## src/rtl/rgb_pwm_driver.sv

```systemverilog
// ============================================================================
// rgb_pwm_driver : three-channel active-low RGB PWM driver, period-aligned loads
// Revision: 1.0
// ============================================================================
`default_nettype none

module rgb_pwm_driver #(
    parameter int PRESCALE = 256,
    parameter int PWM_BITS = 8
) (
    input  logic                clk_24MHz_i,
    input  logic                rst_n_i,
    input  logic                color_valid_i,
    output logic                color_ready_o,
    input  logic [PWM_BITS-1:0] color_r_i,
    input  logic [PWM_BITS-1:0] color_g_i,
    input  logic [PWM_BITS-1:0] color_b_i,
    input  logic                enable_i,
    output logic                period_start_o,
    output logic                LED_R_n_o,
    output logic                LED_G_n_o,
    output logic                LED_B_n_o
);

    localparam int                  c_ps_w    = (PRESCALE > 1) ? $clog2(PRESCALE) : 1;
    localparam logic [c_ps_w-1:0]   c_ps_max  = c_ps_w'(PRESCALE - 1);
    localparam logic [c_ps_w-1:0]   c_ps_one  = c_ps_w'(1);
    localparam logic [PWM_BITS-1:0] c_cnt_max = '1;
    localparam logic [PWM_BITS-1:0] c_cnt_one = PWM_BITS'(1);

    logic [c_ps_w-1:0]   prescaler_q, prescaler_d;
    logic [PWM_BITS-1:0] pwm_cnt_q, pwm_cnt_d;
    logic [PWM_BITS-1:0] active_r_q, active_r_d;
    logic [PWM_BITS-1:0] active_g_q, active_g_d;
    logic [PWM_BITS-1:0] active_b_q, active_b_d;
    logic [PWM_BITS-1:0] pend_r_q, pend_r_d;
    logic [PWM_BITS-1:0] pend_g_q, pend_g_d;
    logic [PWM_BITS-1:0] pend_b_q, pend_b_d;
    logic                pending_q, pending_d;
    logic                ready_q, ready_d;
    logic                period_start_q, period_start_d;
    logic                led_r_n_q, led_r_n_d;
    logic                led_g_n_q, led_g_n_d;
    logic                led_b_n_q, led_b_n_d;

    logic w_tick;
    logic w_boundary;
    logic w_accept;

    assign w_tick     = (prescaler_q == c_ps_max);
    assign w_boundary = w_tick && (pwm_cnt_q == c_cnt_max);
    assign w_accept   = color_valid_i && ready_q;

    always_comb begin
        prescaler_d    = w_tick ? '0 : prescaler_q + c_ps_one;
        pwm_cnt_d      = w_tick ? pwm_cnt_q + c_cnt_one : pwm_cnt_q;
        active_r_d     = active_r_q;
        active_g_d     = active_g_q;
        active_b_d     = active_b_q;
        pend_r_d       = pend_r_q;
        pend_g_d       = pend_g_q;
        pend_b_d       = pend_b_q;
        pending_d      = pending_q;
        period_start_d = w_boundary;

        // Accept needs ready, which implies an empty buffer, so it never
        // coincides with a boundary load; an accept on the boundary waits a period.
        if (w_accept) begin
            pend_r_d  = color_r_i;
            pend_g_d  = color_g_i;
            pend_b_d  = color_b_i;
            pending_d = 1'b1;
        end else if (w_boundary && pending_q) begin
            active_r_d = pend_r_q;
            active_g_d = pend_g_q;
            active_b_d = pend_b_q;
            pending_d  = 1'b0;
        end

        // Ready mirrors buffer emptiness, delayed so it first rises one edge after reset.
        ready_d = !pending_d;

        led_r_n_d = ~(enable_i && (pwm_cnt_q < active_r_q));
        led_g_n_d = ~(enable_i && (pwm_cnt_q < active_g_q));
        led_b_n_d = ~(enable_i && (pwm_cnt_q < active_b_q));
    end

    always_ff @(posedge clk_24MHz_i or negedge rst_n_i) begin
        if (!rst_n_i) begin
            prescaler_q    <= '0;
            pwm_cnt_q      <= '0;
            active_r_q     <= '0;
            active_g_q     <= '0;
            active_b_q     <= '0;
            pend_r_q       <= '0;
            pend_g_q       <= '0;
            pend_b_q       <= '0;
            pending_q      <= 1'b0;
            ready_q        <= 1'b0;
            period_start_q <= 1'b0;
            led_r_n_q      <= 1'b1;
            led_g_n_q      <= 1'b1;
            led_b_n_q      <= 1'b1;
        end else begin
            prescaler_q    <= prescaler_d;
            pwm_cnt_q      <= pwm_cnt_d;
            active_r_q     <= active_r_d;
            active_g_q     <= active_g_d;
            active_b_q     <= active_b_d;
            pend_r_q       <= pend_r_d;
            pend_g_q       <= pend_g_d;
            pend_b_q       <= pend_b_d;
            pending_q      <= pending_d;
            ready_q        <= ready_d;
            period_start_q <= period_start_d;
            led_r_n_q      <= led_r_n_d;
            led_g_n_q      <= led_g_n_d;
            led_b_n_q      <= led_b_n_d;
        end
    end

    assign color_ready_o  = ready_q;
    assign period_start_o = period_start_q;
    assign LED_R_n_o      = led_r_n_q;
    assign LED_G_n_o      = led_g_n_q;
    assign LED_B_n_o      = led_b_n_q;

endmodule

`default_nettype wire
```

## config.mk

```make
export PLATFORM = ihp-sg13g2
export DESIGN_NAME = rgb_pwm_driver
export DESIGN_NICKNAME = d
export VERILOG_FILES = /design/src/rtl/rgb_pwm_driver.sv
export SDC_FILE = /design/constraint.sdc
export NUM_CORES = 1
export LEC_CHECK = 0
export ABC_CLOCK_PERIOD_IN_PS = 1400
export BUFFER_PORTS_ARGS = -buffer_cell sg13g2_buf_2
export CAP_MARGIN = 30
export CORE_ASPECT_RATIO = 0.75
export CORE_UTILIZATION = 40
export DETAILED_ROUTE_END_ITERATION = 7
export MAX_ROUTING_LAYER = Metal4
export PLACE_DENSITY = 0.68
export SLEW_MARGIN = 25
export SYNTH_ARGS = -nofsm -noshare
export SYNTH_HDL_FRONTEND = slang
export SYNTH_SLANG_ARGS = --single-unit
```

## constraint.sdc

```tcl
create_clock -name clk_24MHz_i -period 1.4 [get_ports clk_24MHz_i]
set_input_delay 0.28 -clock clk_24MHz_i [delete_from_list [all_inputs] [get_ports clk_24MHz_i]]
set_output_delay 0.28 -clock clk_24MHz_i [all_outputs]
set_load 0.01 [all_outputs]
```

Word-level counts from Yosys, hierarchy flattened
Index checks and enable logic that the tools add are counted.
W data, S select, Z words.
{"block": "op_classes", "add_sub_neg": 2, "n_bitwise": 4, "eq_ne": 2, "muxes": 3, "magnitude_cmp": 3, "n_reduce_logical": 8}
{"cell": "$lt A8 B8 Y1", "n": 3}
{"cell": "$add A8 B1 Y8 const B", "n": 2}
{"cell": "$eq A8 B8 Y1 const B", "n": 2}
{"cell": "$mux W8", "n": 1}
{"cell": "$logic_and A1 B1 Y1", "n": 6}
{"cell": "$not A1 Y1", "n": 4}
{"cell": "$mux W1", "n": 2}
{"cell": "$reduce_and A2 Y1", "n": 1}
{"cell": "$logic_not A1 Y1", "n": 1}
{"block": "totals", "output_inout_bits": 5, "reg_bits": 70, "in_bits": 28, "word_cells": 36}

Depth between registers and ports, before layout
Gate-level depths: netlist (run 1).
{"block": "depth", "word_depth": 6, "mapped_depth": 8, "ltp_nobuf": 4}

Least setup slack after synthesis (run 1)
No wires, ideal clock.
{"block": "synth_path", "path_type": "register to register", "start": "register prescaler_q[1]", "end": "register active_b_q[3]", "path_slack_ns": 0.141, "synth_period_minus_slack_ns": 1.259, "arrival_ns": 1.137, "stages_incl_launch_ff": 9, "n_path_buf": 4, "path_cell_list": "dfrbpq_1 > and4_1 > buf_4 > and3_1 > buf_8 > and4_1 > buf_8 > buf_16 > mux2_1"}
{"block": "synth_via", "elab_chain_cells": 4}
{"item": "start, declared", "line_no": "31", "rtl": "logic [c_ps_w-1:0] prescaler_q, prescaler_d;"}
{"item": "start signal, assigned", "line_no": "105", "rtl": "prescaler_q <= prescaler_d;"}
{"item": "$eq A8 B8 Y1", "line_no": "50", "rtl": "assign w_tick = (prescaler_q == c_ps_max);"}
{"item": "$logic_and A1 B1 Y1", "line_no": "51", "rtl": "assign w_boundary = w_tick && (pwm_cnt_q == c_cnt_max);"}
{"item": "$logic_and A1 B1 Y1", "line_no": "73", "rtl": "end else if (w_boundary && pending_q) begin"}
{"item": "$reduce_and A2 Y1 (no source line)"}
{"item": "end signal, assigned", "line_no": "109", "rtl": "active_b_q <= active_b_d;"}
{"item": "end, declared", "line_no": "35", "rtl": "logic [PWM_BITS-1:0] active_b_q, active_b_d;"}
No other way between the ends.
A chain may end at the register's enable or synchronous reset.

Final worst setup path (run 1)
{"block": "layout_path", "start": "register pwm_cnt_q[2]", "end": "register active_r_q[7]"}
{"block": "layout_via", "elab_chain_cells": 4}
{"item": "start, declared", "line_no": "32", "rtl": "logic [PWM_BITS-1:0] pwm_cnt_q, pwm_cnt_d;"}
{"item": "start signal, assigned", "line_no": "106", "rtl": "pwm_cnt_q <= pwm_cnt_d;"}
{"item": "$eq A8 B8 Y1", "line_no": "51"}
{"item": "$logic_and A1 B1 Y1", "line_no": "51"}
{"item": "$logic_and A1 B1 Y1", "line_no": "73"}
{"item": "$reduce_and A2 Y1 (no source line)"}
{"item": "end signal, assigned", "line_no": "107", "rtl": "active_r_q <= active_r_d;"}
{"item": "end, declared", "line_no": "33", "rtl": "logic [PWM_BITS-1:0] active_r_q, active_r_d;"}
No other way between the ends.

==> impl_metrics.yaml, run 1 <==
placement:
  portBuffers: 32
  post-dp-hpwl_mm: 6.12
  place.gp.congestion: 0.591
  post_dp_cell_area_um2: 5940
clock_tree:
  cts-resized-gates: 0
  ctsHoldBuffers: 0
  clk_pin_slew_ps: 30
  h-tree-depth: 4
  cts_buffers: 17
  insertion_delay_ps: 330
  clockRootBuffer: "buf_4"
  tritoncts: "built"
  cts_setup_buffers: 0
  cts_sinks: 70
  cts.path.max_buffers: 2
global_routing:
  grt_overflow: 0
  grt_max_degree: 17
  metal4_usage_pct: 0
  busiest_layer: "Metal2"
  antenna_found_initial: 0
  use_metal3_pct: 8.62
  first_global_vias: 2079
  grt_pass1_wl_mm: 13.1
  metal2_usage_pct: 11.2
  track_usage_pct: 6.77
sta:
  fmax_ghz: 0.753
  finalCritPeriodShare_pct: 94.9
  relSlewSlack_pct: 91.0
  rsz0062_at_grt: "no"
  final.setup_skew_ps: 5.23
  setup_viol: 0
  drv_fanout: 1
  period_needed_ps: 1330
  fin_setup_tns_ps: 0
  slew_viol_final: 0
  worstMarginPinSlew_ps: 226
  finalHoldViolCount: 0
floorplan:
  core-area_um2: 13500
  die_area_um2: 23900
  num_tap_cells: 0
  ioPinCount: 33
  row_count: 26
  chipWidth_um: 173
  initial_core_util_pct: 42.2
  die_height_um: 138
cells_and_area:
  nets: 337
  diodes: 0
  area_growth_syn_to_layout_pct: 12.2
  nFillCells: 759
  drive_above_1_share_pct: 19.2
  fin_area_um2: 6390
routing:
  ant_nets: 0
  dr.pass1.iters: 4
  drc: 0
  vias: 1859
  drt-total-wl_mm: 8.08
  post_drt_wl_per_cell_um: 25.5
  routed_via_density: 5.86
  drt_iter0_drc: 90
hold_path:
  min_delay_worst_endpoint: "pend_b_q[7]$_DFFE_PN0P_"
  hold_start: "color_b_i[7]"
  hold_depth: 2
  hold_class: "input port to flip-flop"
power_and_ir_drop:
  ir_worst_vdd_mv: 7.29
  power_leakage_nw: 483
  powerDensity_nw_per_um2: 744
synthesis:
  yosysTopAreaCell: "dfrbpq_1"
  syn-num-nets: 271
  synth_comb_area_leader: "multiplexers"
  ys_warn_count: 1
  synthTopCellsByArea: "dfrbpq_1 (60%), mux2_1 (14%), xnor2_1 (3.1%)"
  synth.most_common_cell: "dfrbpq_1"
  syn_avg_cell_area_um2: 23.4
  yosys.area_share.simple_pct: 10.2
  synthTopCellsByCount: "dfrbpq_1 (70), mux2_1 (44), inv_1 (16)"
  synthesis.area_um2: 5690
  synthXorXnorAreaFrac_pct: 3.83
  ys.flop_type: "dfrbpq_1"
  synth_top_area_share_pct: 60.3
  syn_inst: 243
  synth-compound-area-share_pct: 3.83
  synth.area.mux_share_pct: 15.4
  yosysUniqueCellTypes: 26
  synth-seq-area-share_pct: 60.3
  synth_seq_cells: 70
outcome:
  outcome: "complete, but fails checks"
  violations: "fanout limit"
job:
  maxCapViolCount: 0
setup_path:
  required_ps: 1610
  crit_slowest_cell: "dfrbpq_1"
  r2r_end: "active_r_q[7]$_DFFE_PN0P_"
  r2r_slack_ps: 70
  startpoint_type: "flip-flop"
  worstSetupPathType: "flip-flop to flip-flop"
  r2r_cells: 5
  timing.rr.start: "pwm_cnt_q[2]$_DFFE_PN0P_"
  endpoint_kind: "flip-flop"
  critPathMaxFanout: 7
  cp.arrival_ps: 1540
  worstPathCellList: "and4_2 > and3_1 > and4_1 > buf_1 > mux2_2"
  cpPeakStageDelay_ps: 230
[metrics by stage]
stage	power, mW	hold WS, ps	utilization, %	worst slack [ps]	std cells
6_report	4.75	140	47.3	71.7	317
5_1_grt	4.92	111	47.3	9.41	317
4_1_cts	4.79	119	47.3	57.4	317
3_5_place_dp	3.36	277	44.0	66.9	290
3_3_place_gp	3.36	267	44.0	111	290
2_1_floorplan	3.24	258	-	141	243
[metal layers]
layer	part of all wire (%)	wire (um)	vias up
Metal5	0	0	-
Metal3	47	3780	23
Metal1	-	-	1031
Metal2	51	4100	805
Metal4	2.4	192	0
[layout by cell type, fill, tap and decap left out]
cell	instances
nand2b_1	15
o21ai_1	9
nand3b_1	1
a21oi_1	4
buf_1	24
and4_2	2
dfrbpq_1	70
nand3_1	10
buf_2	35
mux2_1	44
buf_8	17
nand4_1	5
a221oi_1	6
a21o_1	1
and2_1	1
nand2_1	6
buf_4	2
xnor2_1	12
nand2_2	1
mux2_2	4
nor2b_1	12
and3_1	2
nor3_1	3
inv_1	26
xor2_1	3
and4_1	2
[critical path: cells and delay by family (launching register included)]
kind	cells	cell delay, ps
flip-flops	1	230
multiplexers	1	220
buffers and inverters	1	200
AND/OR/NAND/NOR	3	560
[final cells by class]
cell class | instances | area, um^2 | area share [%]
Sequential cell | 70 | 3430 | 53.7
Multi-Input combinational cell | 143 | 1890 | 29.7
Timing Repair Buffer | 61 | 530 | 8.30
Clock buffer | 17 | 392 | 6.14
Inverter | 16 | 87.1 | 1.36
Clock inverter | 10 | 54.4 | 0.852
[flip-flops by register name, summed over array words and instances, names as in the netlist, 8 cells and up]
register / count
pwm_cnt_q: 8
active_g_q: 8
pend_b_q: 8
active_b_q: 8
active_r_q: 8
pend_g_q: 8
prescaler_q: 8
pend_r_q: 8
[cell families (layout without fill, tap and decap cells)]
group,Yosys count,after routing
xor gates and xnor gates,15,15
DFF,70,70
AOI/OAI and AO/OA,20,20
muxes,48,48
buffers and inverters,30,104
and+or+nand+nor,60,60
[report_power, final]
part	switching (mW)	internal [mW]
Sequential	0.0904	3.02
Combinational	0.0690	0.150
Clock	0.541	0.881
Total	0.701	4.05
[worst max-delay path by stage]
| stage | from | endpoint | slack, ps | cells after the start |
|---|---|---|---|---|
| CTS | pwm_cnt_q[2]$_DFFE_PN0P_ | active_r_q[7]$_DFFE_PN0P_ | 60 | 5 |
| finish | pwm_cnt_q[2]$_DFFE_PN0P_ | active_r_q[7]$_DFFE_PN0P_ | 70 | 5 |
| global route | pwm_cnt_q[2]$_DFFE_PN0P_ | active_r_q[5]$_DFFE_PN0P_ | 9 | 6 |
| detailed placement | pwm_cnt_q[2]$_DFFE_PN0P_ | active_r_q[7]$_DFFE_PN0P_ | 70 | 5 |
| global placement | pwm_cnt_q[2]$_DFFE_PN0P_ | active_b_q[7]$_DFFE_PN0P_ | 110 | 5 |
| floorplan | prescaler_q[1]$_DFF_PN0_ | active_b_q[3]$_DFFE_PN0P_ | 140 | 8 |
Power figures use the tool's default switching activity.
==> run 2, diff against run 1 <==
Settings changed: CORE_MARGIN from default to 30.
==> impl_metrics.yaml, run 2 (synthesis results as in run 1) <==
setup_path:
  worstSetupPathType: "flip-flop to flip-flop"
  endpoint_kind: "flip-flop"
  crit_start: "pwm_cnt_q[2]$_DFFE_PN0P_"
  r2r_cells: 6
  critPathMaxFanout: 8
  endpoint: "active_b_q[0]$_DFFE_PN0P_"
  required_ps: 1620
  r2r_slack_ps: 100
  startpoint_type: "flip-flop"
  cp.arrival_ps: 1510
  timing.rr.start: "pwm_cnt_q[2]$_DFFE_PN0P_"
  r2r_end: "active_b_q[0]$_DFFE_PN0P_"
floorplan:
  chipWidth_um: 198
  num_tap_cells: 0
  initial_core_util_pct: 40.6
  die_area_um2: 32300
  ioPinCount: 33
  die_height_um: 163
  core-area_um2: 14000
  row_count: 27
routing:
  routed_via_density: 5.75
  dr.pass1.iters: 4
  post_drt_wl_per_cell_um: 26.0
  drc: 0
  drt-total-wl_mm: 8.38
  drt_iter0_drc: 48
  vias: 1858
  ant_nets: 0
global_routing:
  antenna_found_initial: 0
  grt_max_degree: 17
  track_usage_pct: 5.15
  grt_overflow: 0
  grt_pass1_wl_mm: 13.1
  first_global_vias: 2146
clock_tree:
  cts_sinks: 70
  cts-resized-gates: 0
  h-tree-depth: 4
  clk_pin_slew_ps: 40
  cts.path.max_buffers: 2
  cts_setup_buffers: 0
  tritoncts: "built"
  ctsHoldBuffers: 0
  clockRootBuffer: "buf_4"
  insertion_delay_ps: 330
  cts_buffers: 17
cells_and_area:
  area_growth_syn_to_layout_pct: 13.1
  fin_area_um2: 6440
  diodes: 0
  utilization_pct: 45.9
  final_common_cell: "dfrbpq_1"
  layout_common_cells: "dfrbpq_1 (70), mux2_1 (44), buf_2 (34)"
  drive_above_1_share_pct: 18.6
  nets: 343
hold_path:
  hold_class: "input port to flip-flop"
power_and_ir_drop:
  p_total_mw: 4.76
  power_leakage_nw: 513
  ir_worst_vdd_mv: 7.00
  powerDensity_nw_per_um2: 739
sta:
  relSlewSlack_pct: 90.1
  finalHoldViolCount: 0
  final.setup.worst_slack_ps: 105
  setup_viol: 0
  rsz0062_at_grt: "no"
  final.setup_skew_ps: 5.29
  worstMarginPinSlew_ps: 247
  fmax_ghz: 0.772
  slew_viol_final: 0
  finalCritPeriodShare_pct: 92.5
  drv_fanout: 1
  period_needed_ps: 1300
  fin_setup_tns_ps: 0
placement:
  post_dp_cell_area_um2: 5990
  place.gp.congestion: 0.612
  place_ws_ps: 115
  post-dp-hpwl_mm: 6.55
  portBuffers: 32
job:
  maxCapViolCount: 0
outcome:
  outcome: "complete, but fails checks"
  violations: "fanout limit"
run 2: cell count changes in the layout (fill, tap and decap cells not counted), sizes merged:
cell	delta
buf	+6
run 2: how the worst min path moves through the flow:
stage / start / end / depth (start not counted)
floorplan: pending_q$_DFF_PN0_ / color_ready_o$_DFF_PN0_ / 1
global placement: prescaler_q[3]$_DFF_PN0_ / prescaler_q[3]$_DFF_PN0_ / 1
detailed placement: prescaler_q[3]$_DFF_PN0_ / prescaler_q[3]$_DFF_PN0_ / 1
CTS: color_g_i[2] / pend_g_q[2]$_DFFE_PN0P_ / 2
global route: color_r_i[6] / pend_r_q[6]$_DFFE_PN0P_ / 2
finish: color_g_i[6] / pend_g_q[6]$_DFFE_PN0P_ / 2
run 2: through the flow:
step | hold slack (ps) | instances
finish | 136 | 323
global route | 104 | 323
CTS | 122 | 323
detailed placement | 279 | 296
global placement | 274 | 296
floorplan | 258 | 243
run 2: power by group:
group | total (mW) | internal [mW] | switching [mW]
logic | 0.219 | 0.151 | 0.0680
clock network | 1.43 | 0.882 | 0.551
registers | 3.11 | 3.02 | 0.0899
total | 4.76 | 4.05 | 0.709
run 2: cell type report:
cell class | instances | area, um^2
fill | 804 | 7570
sequential | 70 | 3430
multi-input combinational | 143 | 1890
timing repair buffer | 67 | 581
clock buffer | 17 | 392
inverter | 16 | 87.1
clock inverter | 10 | 54.4
run 2: worst max-delay path, stage by stage, from the launching register on:
cell and delay [ps]:
dfrbpq_1 210, and4_2 200, and3_1 160, and4_1 170
buf_2 150, buf_8 120, mux2_2 170
run 2: metal layers:
layer	GRT usage [%]	wire length [um]
Metal2	7.76	3990
Metal3	7.09	4320
Metal4	0	72
Metal5	-	0
